--- src/rtl/ssd_scroll_scheduler.sv ---
// Scrolls a message of up to 16 characters across a 4-digit active-low seven-segment display.
// Optional macro SSD_SCROLL_DIR_EN adds a 'dir' input that selects backward scrolling.
module ssd_scroll_scheduler #(
    parameter int unsigned REFRESH_DIV = 100000,
    parameter int unsigned SCROLL_DIV  = 25000000
) (
    input  logic       clk,
    input  logic       rst,
    input  logic       SWT,
`ifdef SSD_SCROLL_DIR_EN
    input  logic       dir,
`endif
    input  logic       wr_en,
    input  logic [3:0] wr_addr,
    input  logic [4:0] wr_char,
    input  logic       start,
    input  logic       stop,
    input  logic [4:0] msg_len,
    output logic       busy,
    output logic [3:0] anode,
    output logic [6:0] segOut
);
    localparam int unsigned RW        = $clog2(REFRESH_DIV);
    localparam int unsigned SW        = $clog2(SCROLL_DIV);
    localparam int unsigned DEPTH     = 16;
    localparam logic [4:0]  MAX_LEN   = 5'd16;
    localparam logic [4:0]  BLANK     = 5'd31;
    localparam logic [6:0]  SEG_BLANK = 7'h7F;

    typedef enum logic {IDLE, RUN} state_t;

    state_t        state_q, state_d;
    logic [4:0]    char_buf [DEPTH];
    logic [3:0]    pos_q, pos_d;
    logic [4:0]    len_q, len_d;
    logic [SW-1:0] scnt_q, scnt_d;
    logic [RW-1:0] rcnt_q;
    logic [1:0]    d_q;

    logic          start_ok_c;
    logic [4:0]    len_clamp_c;
    logic [3:0]    pos_fwd_c;
    logic [3:0]    pos_step_c;
    logic [1:0]    slot_c;
    logic [4:0]    sum_c;
    logic [4:0]    idx_c;
    logic [4:0]    code_c;
    logic [6:0]    seg_c;

    assign start_ok_c  = start && (msg_len != 5'd0);
    assign len_clamp_c = (msg_len > MAX_LEN) ? MAX_LEN : msg_len;
    assign pos_fwd_c   = ({1'b0, pos_q} == (len_q - 5'd1)) ? 4'd0 : pos_q + 4'd1;

`ifdef SSD_SCROLL_DIR_EN
    assign pos_step_c  = dir ? ((pos_q == 4'd0) ? 4'(len_q - 5'd1) : pos_q - 4'd1) : pos_fwd_c;
`else
    assign pos_step_c  = pos_fwd_c;
`endif

    // Character slot within the window: d=3 is slot 0 (leftmost).
    assign slot_c = ~d_q;
    assign sum_c  = {1'b0, pos_q} + {3'b000, slot_c};
    assign idx_c  = ((len_q > 5'd4) && (sum_c >= len_q)) ? sum_c - len_q : sum_c;

    always_comb begin
        code_c = char_buf[idx_c[3:0]];
        if ((len_q <= 5'd4) && ({3'b000, slot_c} >= len_q)) begin
            code_c = BLANK;
        end
    end

    always_comb begin
        seg_c = SEG_BLANK;
        case (code_c)
            5'd0:  seg_c = 7'b1000000;
            5'd1:  seg_c = 7'b1111001;
            5'd2:  seg_c = 7'b0100100;
            5'd3:  seg_c = 7'b0110000;
            5'd4:  seg_c = 7'b0011001;
            5'd5:  seg_c = 7'b0010010;
            5'd6:  seg_c = 7'b0000010;
            5'd7:  seg_c = 7'b1111000;
            5'd8:  seg_c = 7'b0000000;
            5'd9:  seg_c = 7'b0010000;
            5'd10: seg_c = 7'b0001000;
            5'd11: seg_c = 7'b0000011;
            5'd12: seg_c = 7'b1000110;
            5'd13: seg_c = 7'b0100001;
            5'd14: seg_c = 7'b0000110;
            5'd15: seg_c = 7'b0001110;
            5'd16: seg_c = 7'b0111111;
            default: seg_c = SEG_BLANK;
        endcase
    end

    // Next state: stop beats start; scrolling only advances in RUN with a long message.
    always_comb begin
        state_d = state_q;
        pos_d   = pos_q;
        len_d   = len_q;
        scnt_d  = scnt_q;
        if (stop) begin
            state_d = IDLE;
        end else if (start_ok_c) begin
            state_d = RUN;
            pos_d   = 4'd0;
            scnt_d  = '0;
            len_d   = len_clamp_c;
        end else if ((state_q == RUN) && SWT && (len_q > 5'd4)) begin
            if (scnt_q == SW'(SCROLL_DIV - 1)) begin
                scnt_d = '0;
                pos_d  = pos_step_c;
            end else begin
                scnt_d = scnt_q + SW'(1);
            end
        end
    end

    always_ff @(posedge clk) begin
        if (rst) begin
            state_q <= IDLE;
            pos_q   <= 4'd0;
            len_q   <= 5'd0;
            scnt_q  <= '0;
            rcnt_q  <= '0;
            d_q     <= 2'd0;
            busy    <= 1'b0;
            anode   <= 4'b1111;
            segOut  <= SEG_BLANK;
        end else begin
            state_q <= state_d;
            pos_q   <= pos_d;
            len_q   <= len_d;
            scnt_q  <= scnt_d;
            busy    <= (state_d == RUN);
            if (SWT) begin
                if (rcnt_q == RW'(REFRESH_DIV - 1)) begin
                    rcnt_q <= '0;
                    d_q    <= d_q - 2'd1;
                end else begin
                    rcnt_q <= rcnt_q + RW'(1);
                end
                anode  <= ~(4'b0001 << d_q);
                segOut <= (state_q == RUN) ? seg_c : SEG_BLANK;
            end else begin
                anode  <= 4'b1111;
                segOut <= SEG_BLANK;
            end
        end
    end

    // Message buffer is host-owned and intentionally not reset.
    always_ff @(posedge clk) begin
        if (wr_en) begin
            char_buf[wr_addr] <= wr_char;
        end
    end
endmodule

--- config.mk ---
export PLATFORM = asap7
export DESIGN_NAME = ssd_scroll_scheduler
export DESIGN_NICKNAME = d
export VERILOG_FILES = /design/src/rtl/ssd_scroll_scheduler.sv
export SDC_FILE = /design/constraint.sdc
export NUM_CORES = 1
export LEC_CHECK = 0
export BUFFER_PORTS_ARGS = -buffer_cell BUFx2_ASAP7_75t_R
export CAP_MARGIN = 15
export CORE_MARGIN = 3
export CORE_UTILIZATION = 45
export CORNER = BC
export DETAILED_ROUTE_END_ITERATION = 10
export PLACE_DENSITY = 0.72
export SETUP_SLACK_MARGIN = 50.0
export SLEW_MARGIN = 20
export SYNTH_ARGS = -nofsm -noshare
export SYNTH_HDL_FRONTEND = slang
export SYNTH_SLANG_ARGS = --single-unit
export TNS_END_PERCENT = 10
--- constraint.sdc ---
# times in ps, capacitances in fF
create_clock -name clk -period 620 [get_ports clk]
set_input_delay 0 -clock clk [delete_from_list [all_inputs] [get_ports clk]]
set_output_delay 0 -clock clk [all_outputs]
set_load 1 [all_outputs]
=== After elaboration in Yosys (flattened, before gate mapping) ===
Memories as Yosys holds them, arrays and structs flattened. A register that Yosys moved wholly into a read port is not among the register bits.
Index checks and enable logic that the tools add are counted.

* Input bits: 20
* Output and inout port bits: 12
* Memories: 2
* RAM bits: 80
* Word-level logic and storage cells: 58
* Flip-flop bits (word level): 58
* ROM bits: 224

* Mux-type cells: 13
* Eq/ne operators: 3
* $add $sub $neg: 7
* Shift operators: 1
* Bitwise logic cells: 5
* Reduce and logical (&&, ||, !) cells: 15
* Magnitude comparators: 5

{| class="wikitable"
|+ Memory list
! memory !! words !! width !! read ports !! clocked after memory_dff !! write ports !! line !! source
|-
| (name not given) || 32 || 7 || 1 || 1 || 0 || 74 || <nowiki>case (code_c)</nowiki>
|-
| char_buf || 16 || 5 || 1 || 0 || 1 || 33 || <nowiki>logic [4:0] char_buf [DEPTH];</nowiki>
|}

{| class="wikitable"
|+ Operator list
! operator !! count
|-
| 25-bit 2-to-1 mux || 3
|-
| 25-bit by 1-bit adder with 25-bit output (second input constant) || 1
|-
| 25-bit == test (second input constant) || 1
|-
| 4-bit 2-to-1 mux || 5
|-
| 17-bit by 1-bit adder with 17-bit output (second input constant) || 1
|-
| 17-bit == test (second input constant) || 1
|-
| 17-bit 2-to-1 mux || 1
|-
| 5-bit 2-to-1 mux || 2
|-
| 2-bit AND reduction || 3
|-
| 4-bit by 2-bit adder with 5-bit output || 1
|-
| 4-bit by 5-bit == test with 1-bit output || 1
|-
| 2-bit by 5-bit greater-or-equal comparator with 1-bit output || 1
|-
| 5-bit greater-or-equal comparator || 1
|-
| 5-bit by 3-bit > comparator with 1-bit output (second input constant) || 1
|-
| 5-bit > comparator (second input constant) || 1
|-
| 5-bit by 3-bit <= comparator with 1-bit output (second input constant) || 1
|-
| 1-bit logical AND || 5
|-
| 5-bit nonzero test || 1
|-
| 5-bit by 1-bit subtractor with 5-bit output (second input constant) || 1
|-
| 4-bit by 1-bit adder with 4-bit output (second input constant) || 1
|-
| 4-bit NOT || 1
|-
| 2-bit nonzero test || 2
|-
| 2-bit OR reduction || 2
|-
| 1-bit by 2-bit left shift with 4-bit output (first input constant) || 1
|-
| 7 further kinds || 10
|}

=== Longest topological paths before layout ===
Gate-level depths: netlist of the first run.
An unclocked memory read counts as a cell.

* Depth after elaboration: 7
* Gate-level depth with buffers: 20
* Gate-level depth less buffers: 16

=== Worst setup path after synthesis of the first run ===
Ideal clock, no wire load.

* Path type: flip-flop to flip-flop
* Start: register pos_q[0]
* End: register segOut[6]
* Data required time: 611.1 ps
* Buffers on the path: 3
* Slack: 135.0 ps
* Cell stages (with the launch flop): 20
* Library setup time: 8.9 ps
* Period minus slack after synthesis: 485.0 ps
* Data arrival time: 476.1 ps
* Cell sequence: DFFHQNx1 BUFx3 INVx1 NAND2x1 FAx1 AND2x2 FAx1 INVx1 AO32x1 AND4x1 AO211x2 BUFx2 BUFx2 AND3x1 AOI211x1 OAI21x1 AO211x2 XNOR2x2 AO32x1 OR3x1

* Word-level cells in the longest chain between the ends: 6
* Elaborated cells between the ends (all ways): 7
* Those cells by class: add/sub: 2; order compare: 1; mux: 2; reduce/logical: 1; memory: 1

{| class="wikitable"
|+ RTL lines
! what !! line !! source
|-
| from (decl) || 34 || <nowiki>logic [3:0] pos_q, pos_d;</nowiki>
|-
| from (signal assigned) || 132 || <nowiki>pos_q <= pos_d;</nowiki>
|-
| 4-bit by 2-bit adder with 5-bit output (*) || 62 || <nowiki>assign sum_c = {1'b0, pos_q} + {3'b000, slot_c};</nowiki>
|-
| 5-bit greater-or-equal comparator || 63 || <nowiki>assign idx_c = ((len_q > 5'd4) && (sum_c >= len_q)) ? sum_c - len_q : sum_c;</nowiki>
|-
| 1-bit logical AND || 63 ||
|-
| 4-bit 2-to-1 mux (*) || 63 ||
|-
| memory 16 x 5 bit (*) || -- ||
|-
| 5-bit 2-to-1 mux (*) || 67 || <nowiki>if ((len_q <= 5'd4) && ({3'b000, slot_c} >= len_q)) begin</nowiki>
|-
| to (decl) || 21 || <nowiki>output logic [6:0] segOut</nowiki>
|}

Every way passes the cells marked *; elsewhere a longest branch is shown, timed or not.
A chain may end at the register's enable or synchronous reset.

=== Worst setup path after layout of the first run ===
* Start: register pos_q[0]
* End: register segOut[0]

The elaborated chain is that of the path after synthesis.

==> impl_metrics.xml, run 1 <==
<?xml version="1.0" encoding="UTF-8"?>
<metrics>
  <group name="routing">
    <metric name="wl_m3" unit="um">1010</metric>
    <metric name="m4_wirelength" unit="um">182</metric>
    <metric name="drc_errors" unit="">0</metric>
    <metric name="route.detailed.vias_per_inst" unit="">7.24</metric>
    <metric name="ant_nets" unit="">0</metric>
    <metric name="drt-m2-wl" unit="um">842</metric>
    <metric name="initialDrtViolationCount" unit="">280</metric>
    <metric name="detailroute.via_count" unit="">7497</metric>
    <metric name="drt_first_pass_iters" unit="">4</metric>
    <metric name="routed_wl" unit="um">2080</metric>
    <metric name="wl_per_instance" unit="um">2.01</metric>
  </group>
  <group name="die">
    <metric name="die_h" unit="um">21.6</metric>
    <metric name="fp.dieArea" unit="um2">467</metric>
    <metric name="initial_core_util" unit="">0.466</metric>
    <metric name="core-area" unit="um2">235</metric>
    <metric name="die_w" unit="um">21.6</metric>
    <metric name="io_pins" unit="">32</metric>
    <metric name="fp-row-count" unit="">56</metric>
  </group>
  <group name="logic_synthesis">
    <metric name="synth_flop_cell" unit="">DFFHQNx1</metric>
    <metric name="synth_nets" unit="">862</metric>
    <metric name="synth.yosys.seq_area_share" unit="">0.386</metric>
    <metric name="netlist_instances" unit="">839</metric>
    <metric name="synth-async-reset-ratio" unit="">0</metric>
    <metric name="ff_latch_count_synth" unit="">145</metric>
    <metric name="yosys_warnings" unit="">1</metric>
    <metric name="netlist_top_cells_area" unit="">DFFHQNx1 (39%), NAND2x1 (7.2%), OA21x2 (7.1%)</metric>
    <metric name="netlist.top_cell.by_area" unit="">DFFHQNx1</metric>
    <metric name="post_synth.cell_area_avg" unit="um2">0.131</metric>
    <metric name="yosys.area.top_type_share" unit="">0.386</metric>
    <metric name="synthesis.area" unit="um2">110</metric>
    <metric name="synth.lib_cells_used.distinct" unit="">38</metric>
  </group>
  <group name="worst_hold_path">
    <metric name="worst_hold_path.endpoint" unit="">char_buf[8][4]$_DFFE_PP_</metric>
    <metric name="hold_path_startpoint" unit="">wr_addr[2]</metric>
    <metric name="hold_class" unit="">input pin to flip-flop</metric>
    <metric name="hold-path-cell-count" unit="">5</metric>
  </group>
  <group name="placement">
    <metric name="placed_cells_incl_taps" unit="">934</metric>
    <metric name="routabilityCongestion" unit="">0.585</metric>
    <metric name="number_of_buffer_cells_added_on_primary_ports" unit="">31</metric>
    <metric name="half_perimeter_wire_length_of_the_detailed_placement_result" unit="um">1410</metric>
  </group>
  <group name="clock_network">
    <metric name="cts-htree-levels" unit="">4</metric>
    <metric name="cts.reportedPaths.clkPinSlew" unit="ps">12</metric>
    <metric name="clockRootBuffer" unit="">BUFx4</metric>
    <metric name="clk_path_buf_depth" unit="">2</metric>
    <metric name="cts_tree" unit="">built</metric>
    <metric name="clock_sink_count" unit="">145</metric>
    <metric name="tritoncts.num_buffers" unit="">17</metric>
    <metric name="clk_latency" unit="ps">63</metric>
  </group>
  <group name="sta">
    <metric name="final_hold_viol_count" unit="">0</metric>
    <metric name="worst_slew_pin_slew" unit="ps">131</metric>
    <metric name="setup-tns-final" unit="ps">0</metric>
    <metric name="min_period_over_period" unit="">0.885</metric>
    <metric name="grt_setup_unrepaired" unit="">false</metric>
    <metric name="finClkSkew" unit="ps">4.01</metric>
    <metric name="timing.final.crit_period" unit="ps">549</metric>
    <metric name="fmax" unit="GHz">1.82</metric>
    <metric name="setup_viol_count_final" unit="">0</metric>
    <metric name="worst_slew_margin_rel" unit="">0.592</metric>
    <metric name="slew_violations" unit="">0</metric>
  </group>
  <group name="layout">
    <metric name="design.final.nets" unit="">934</metric>
    <metric name="filler_cell_count" unit="">1149</metric>
    <metric name="layout.cells.non_filler" unit="">1036</metric>
    <metric name="post_route_cells_drive_above_1_share" unit="">0.350</metric>
    <metric name="finalCoreUtilization" unit="">0.520</metric>
    <metric name="area_delta_synth_final" unit="%">11.6</metric>
    <metric name="layout_commonest_cell" unit="">DFFHQNx1</metric>
    <metric name="antennaDiodeCount" unit="">0</metric>
    <metric name="commonest_cells_after_routing_fill_and_taps_aside" unit="">DFFHQNx1 (145), BUFx2 (102), NAND2x1 (89), AND3x1 (79), OA21x2 (76)</metric>
  </group>
  <group name="power">
    <metric name="worst_ir_drop_vdd" unit="mV">3.87</metric>
    <metric name="total_power" unit="mW">1.03</metric>
    <metric name="cellLeakagePower" unit="nW">77.0</metric>
    <metric name="power_per_cell_area" unit="nW/um2">8420</metric>
  </group>
  <group name="worst_setup_path">
    <metric name="worst-endpoint-arrival" unit="ps">606</metric>
    <metric name="timing.critical_path.to_type" unit="">flip-flop</metric>
    <metric name="required" unit="ps">678</metric>
    <metric name="r2r_setup_slack" unit="ps">71</metric>
    <metric name="path_class" unit="">flip-flop to flip-flop</metric>
    <metric name="rr_worst_depth" unit="">12</metric>
    <metric name="worst_setup_path_start_kind" unit="">flip-flop</metric>
    <metric name="timing.rr.end" unit="">segOut[0]$_SDFF_PP1_</metric>
    <metric name="critical_path_fanout_max" unit="">26</metric>
    <metric name="r2r_start" unit="">pos_q[0]$_SDFFE_PP0P_</metric>
  </group>
  <group name="global_route">
    <metric name="number_of_global_route_vias_before_repair" unit="">6802</metric>
    <metric name="largest_net_degree_at_the_start_of_global_routing" unit="">31</metric>
    <metric name="grt.m2_usage" unit="">0.122</metric>
    <metric name="grtUsagem4" unit="">0.0175</metric>
    <metric name="grt.m3_usage" unit="">0.107</metric>
    <metric name="grt_overflow_total" unit="">0</metric>
    <metric name="grt_pass1_wl" unit="um">3300</metric>
    <metric name="grt_most_used_layer" unit="">M2</metric>
    <metric name="globalRouteTotalUtil" unit="">0.0535</metric>
  </group>
  <group name="outcome">
    <metric name="status" unit="">finished clean</metric>
  </group>
  <group name="job">
    <metric name="cap_viol_max_count" unit="">0</metric>
  </group>
</metrics>
[routing by layer]
| layer | vias up | share of wire |
|---|---|---|
| M1 | 3086 | - |
| M2 | 4033 | 0.40 |
| M3 | 341 | 0.49 |
| M4 | 37 | 0.088 |
| M5 | 0 | 0.019 |
| M6 | 0 | 0 |
| M7 | - | 0 |
[critical path: stages (launching register included)]
cell and delay (ps):
DFFHQNx1 58, INVx1 18, NAND2x1 16, FAx1 77
FAx1 62, OR4x1 66, NAND2x2 63, OR4x1 20
AND4x1 26, AOI211x1 44, OA211x2 51, OA21x2 13
OR3x1 19
[state kept, by name (all words and copies together) (netlist names)]
| name | cells |
|---|---|
| len_q | 5 |
| scnt_q | 25 |
| state_q | 1 |
| rcnt_q | 17 |
| pos_q | 4 |
| char_buf | 80 |
| anode | 4 |
| segOut | 7 |
| d_q | 2 |
[power by group]
part	internal [mW]	switching (mW)	total [mW]
Clock	0.235	0.151	0.385
Sequential	0.427	0.0373	0.465
Combinational	0.107	0.0731	0.180
[cell families (layout without fill, tap and decap cells)]
logic type | after synthesis | after routing | share of synthesized area
adders and majority gates | 6 | 6 | 0.00918
buffers and inverters | 96 | 181 | 0.0527
DFF | 145 | 145 | 0.386
and+or+nand+nor | 356 | 356 | 0.295
xor gates and xnor gates | 25 | 25 | 0.0367
AOI/OAI and AO/OA | 211 | 211 | 0.221
[synthesized netlist by cell type (13+ instances only)]
| library cell | instances |
|---|---|
| DFFHQNx1 | 145 |
| NAND2x1 | 90 |
| AND3x1 | 79 |
| OA21x2 | 76 |
| AO21x1 | 59 |
| INVx1 | 48 |
| NOR2x1 | 48 |
| BUFx2 | 40 |
| AND2x2 | 35 |
| OR3x1 | 34 |
| OR4x1 | 23 |
| OA211x2 | 18 |
| OAI21x1 | 15 |
| OR2x2 | 15 |
| AND4x1 | 13 |
| XOR2x2 | 13 |
[cell type report]
class / count / area (um2) / area share
flip-flops and latches: 145 / 42.3 / 0.346
well taps: 112 / 3.27 / 0.0267
clock inverters: 8 / 0.729 / 0.00596
clock buffers: 24 / 5.02 / 0.0410
repair buffers: 101 / 7.36 / 0.0602
inverters: 48 / 2.10 / 0.0172
multi-input cells: 598 / 61.6 / 0.503
[per-stage QoR]
stage	area [um2]	setup slack, ps	hold WS (ps)
CTS	122	64.4	0.0238
floorplan	110	135	3.58
finish	122	71.5	1.44
detailed placement	111	62.7	22.0
global route	122	51.0	1.53
global placement	111	69.5	22.7
[worst max-delay path by stage]
stage                                      from                   end  slack [ps]  cells past startpoint
after detailed placement  pos_q[0]$_SDFFE_PP0P_  segOut[0]$_SDFF_PP1_          63                     16
final                     pos_q[0]$_SDFFE_PP0P_  segOut[0]$_SDFF_PP1_          71                     12
after CTS                 pos_q[0]$_SDFFE_PP0P_  segOut[0]$_SDFF_PP1_          64                     16
after floorplan           pos_q[0]$_SDFFE_PP0P_  segOut[6]$_SDFF_PP1_         135                     19
after global routing      pos_q[0]$_SDFFE_PP0P_  segOut[0]$_SDFF_PP1_          51                     12
after global placement    pos_q[0]$_SDFFE_PP0P_  segOut[0]$_SDFF_PP1_          69                     16
[timing repair]
action	4_1_cts	5_1_grt
gates resized for setup	0	1
setup buffers	0	0
endpoints found under the hold margin	112	0
setup endpoints to repair	0	2
hold buffers	70	0
(Power assumes the default switching activity.)
==> inputs of run 2 (changes only) <==
--- a/config.mk
+++ b/config.mk
@@ -10,6 +10,7 @@
 export CORE_MARGIN = 3
 export CORE_UTILIZATION = 45
 export CORNER = BC
+export CTS_BUF_LIST = BUFx16f_ASAP7_75t_R
 export DETAILED_ROUTE_END_ITERATION = 10
 export PLACE_DENSITY = 0.72
 export SETUP_SLACK_MARGIN = 50.0
==> run 2 against run 1 <==
Net effect:
- the flow now finishes with violations (hold timing)
- first-iteration DRC count up 13%
- critical endpoint unchanged
- register-to-register slack gained 18 ps
- cell area is 0.70% lower
- highest routed layer unchanged
- critical path depth up 5
==> impl_metrics.xml, run 2 (synthesis gave the netlist of run 1 again) <==
<?xml version="1.0" encoding="UTF-8"?>
<metrics>
  <group name="worst_setup_path">
    <metric name="worst_setup_path_start_kind" unit="">flip-flop</metric>
    <metric name="required" unit="ps">659</metric>
    <metric name="critical_path_fanout_max" unit="">30</metric>
    <metric name="rr_worst_depth" unit="">17</metric>
    <metric name="worst-endpoint-arrival" unit="ps">570</metric>
    <metric name="r2r_setup_slack" unit="ps">90</metric>
    <metric name="path_class" unit="">flip-flop to flip-flop</metric>
    <metric name="timing.critical_path.to_type" unit="">flip-flop</metric>
    <metric name="r2r_start" unit="">pos_q[0]$_SDFFE_PP0P_</metric>
    <metric name="setup.worst_path.start" unit="">pos_q[0]$_SDFFE_PP0P_</metric>
    <metric name="timing.rr.end" unit="">segOut[0]$_SDFF_PP1_</metric>
    <metric name="setup.worst_path.end" unit="">segOut[0]$_SDFF_PP1_</metric>
  </group>
  <group name="sta">
    <metric name="worst_slew_margin_rel" unit="">0.592</metric>
    <metric name="setup_viol_count_final" unit="">0</metric>
    <metric name="slew_violations" unit="">0</metric>
    <metric name="min_period_over_period" unit="">0.855</metric>
    <metric name="grt_setup_unrepaired" unit="">false</metric>
    <metric name="fmax" unit="GHz">1.89</metric>
    <metric name="final_hold_viol_count" unit="">6</metric>
    <metric name="worst_slew_pin_slew" unit="ps">131</metric>
    <metric name="setup-tns-final" unit="ps">0</metric>
    <metric name="timing.final.crit_period" unit="ps">530</metric>
    <metric name="finClkSkew" unit="ps">11.7</metric>
    <metric name="timing.hold.ws" unit="ps">-1.36</metric>
  </group>
  <group name="worst_hold_path">
    <metric name="hold-path-cell-count" unit="">3</metric>
    <metric name="hold_class" unit="">input pin to flip-flop</metric>
    <metric name="hold_path_startpoint" unit="">wr_char[3]</metric>
  </group>
  <group name="placement">
    <metric name="half_perimeter_wire_length_of_the_detailed_placement_result" unit="um">1410</metric>
    <metric name="routabilityCongestion" unit="">0.585</metric>
    <metric name="number_of_buffer_cells_added_on_primary_ports" unit="">31</metric>
  </group>
  <group name="routing">
    <metric name="drc_errors" unit="">0</metric>
    <metric name="drt_first_pass_iters" unit="">4</metric>
    <metric name="route.detailed.vias_per_inst" unit="">7.39</metric>
    <metric name="drt-m2-wl" unit="um">833</metric>
    <metric name="wl_per_instance" unit="um">2.04</metric>
    <metric name="m4_wirelength" unit="um">176</metric>
    <metric name="initialDrtViolationCount" unit="">317</metric>
    <metric name="routed_wl" unit="um">2050</metric>
    <metric name="ant_nets" unit="">0</metric>
    <metric name="detailroute.via_count" unit="">7427</metric>
    <metric name="wl_m3" unit="um">1000</metric>
  </group>
  <group name="clock_network">
    <metric name="clock_sink_count" unit="">145</metric>
    <metric name="clockRootBuffer" unit="">BUFx16f</metric>
    <metric name="cts.reportedPaths.clkPinSlew" unit="ps">10</metric>
    <metric name="tritoncts.num_buffers" unit="">17</metric>
    <metric name="cts-htree-levels" unit="">4</metric>
    <metric name="clk_path_buf_depth" unit="">2</metric>
    <metric name="clk_latency" unit="ps">54</metric>
    <metric name="cts_tree" unit="">built</metric>
  </group>
  <group name="layout">
    <metric name="largest_register_ff_count" unit="">80</metric>
    <metric name="layout_commonest_cell" unit="">DFFHQNx1</metric>
    <metric name="post_route_cells_drive_above_1_share" unit="">0.325</metric>
    <metric name="max_flop_register" unit="">char_buf</metric>
    <metric name="design.final.nets" unit="">903</metric>
    <metric name="antennaDiodeCount" unit="">0</metric>
    <metric name="area_delta_synth_final" unit="%">10.9</metric>
    <metric name="reg.largest.list" unit="">char_buf (80), scnt_q (25), rcnt_q (17)</metric>
    <metric name="commonest_cells_after_routing_fill_and_taps_aside" unit="">DFFHQNx1 (145), NAND2x1 (90), AND3x1 (79), OA21x2 (76), BUFx2 (67)</metric>
  </group>
  <group name="power">
    <metric name="cellLeakagePower" unit="nW">77.2</metric>
    <metric name="total_power" unit="mW">1.10</metric>
    <metric name="power_per_cell_area" unit="nW/um2">9050</metric>
    <metric name="worst_ir_drop_vdd" unit="mV">4.42</metric>
  </group>
  <group name="global_route">
    <metric name="number_of_global_route_vias_before_repair" unit="">6591</metric>
    <metric name="grt_overflow_total" unit="">0</metric>
    <metric name="globalRouteTotalUtil" unit="">0.0527</metric>
    <metric name="largest_net_degree_at_the_start_of_global_routing" unit="">31</metric>
    <metric name="grt_pass1_wl" unit="um">3240</metric>
  </group>
  <group name="die">
    <metric name="fp-row-count" unit="">56</metric>
    <metric name="die_w" unit="um">21.6</metric>
    <metric name="initial_core_util" unit="">0.466</metric>
    <metric name="io_pins" unit="">32</metric>
    <metric name="core-area" unit="um2">235</metric>
    <metric name="die_h" unit="um">21.6</metric>
    <metric name="fp.dieArea" unit="um2">467</metric>
  </group>
  <group name="job">
    <metric name="cap_viol_max_count" unit="">0</metric>
  </group>
  <group name="outcome">
    <metric name="status" unit="">finished, violations left</metric>
    <metric name="violated_checks" unit="">hold timing</metric>
  </group>
</metrics>
[run 2: changes by cell type in the layout (fill, tap and decap cells not counted)]
cell / before / now
BUFx4f: 2 / 0
BUFx4: 1 / 0
BUFx10: 16 / 0
BUFx12: 2 / 0
BUFx24: 2 / 0
NAND2x1: 89 / 90
INVx1: 48 / 49
INVx2: 0 / 4
BUFx16f: 0 / 19
BUFx2: 102 / 67
BUFx3: 0 / 2
[run 2: what timing repair did]
item | in CTS | in global routing
endpoints found under the hold margin | 106 | 1
gates resized for setup | 0 | 1
setup buffers | 0 | 2
hold buffers | 35 | 1
endpoints found under the setup margin | 0 | 4
[run 2: layout make-up]
type,count,area [um2]
fillers,1127,114
multi-input cells,599,61.7
flip-flops and latches,145,42.3
clock buffers,19,6.09
repair buffers,69,5.06
well taps,112,3.27
inverters,48,2.10
clock inverters,13,1.01
[run 2: per-layer routing]
metal,track usage,part of all wire,up-vias
M4,0.0179,0.086,47
M1,-,-,3025
M7,0,0,-
M3,0.104,0.49,358
M5,0.0125,0.018,0
M2,0.121,0.41,3997
M6,0,0,0
[run 2: worst max-delay path: stages (launching register included)]
cell and delay [ps]:
DFFHQNx1 56, INVx1 21, NAND2x1 12, FAx1 32
AND2x2 26, FAx1 31, BUFx3 21, INVx1 14
AO32x1 25, AND4x1 28, AO211x2 48, AND3x1 27
OR4x1 14, AND4x1 24, AOI211x1 45, OA211x2 51
OA21x2 13, OR3x1 19
[run 2: how the worst min path moves through the flow]
stage | endpoint | slack [ps]
2_1_floorplan | char_buf[11][0]$_DFFE_PP_ | 4
3_3_place_gp | pos_q[3]$_SDFFE_PP0P_ | 23
3_5_place_dp | pos_q[3]$_SDFFE_PP0P_ | 22
4_1_cts | char_buf[1][2]$_DFFE_PP_ | 0.09
5_1_grt | char_buf[0][3]$_DFFE_PP_ | 2
6_report | char_buf[4][3]$_DFFE_PP_ | -1
[run 2: where the power goes]
group | internal [mW] | switching (mW)
Clock | 0.290 | 0.171
Sequential | 0.429 | 0.0373
Combinational | 0.101 | 0.0713
[run 2: stage by stage]
| step | util | std cells | setup WS, ps | instance area [um2] |
|---|---|---|---|---|
| floorplan | - | 839 | 135 | 110 |
| global placement | 0.474 | 934 | 69.5 | 111 |
| detailed placement | 0.474 | 934 | 62.7 | 111 |
| CTS | 0.515 | 1001 | 61.5 | 121 |
| global route | 0.517 | 1005 | 75.1 | 121 |
| finish | 0.517 | 1005 | 89.9 | 121 |
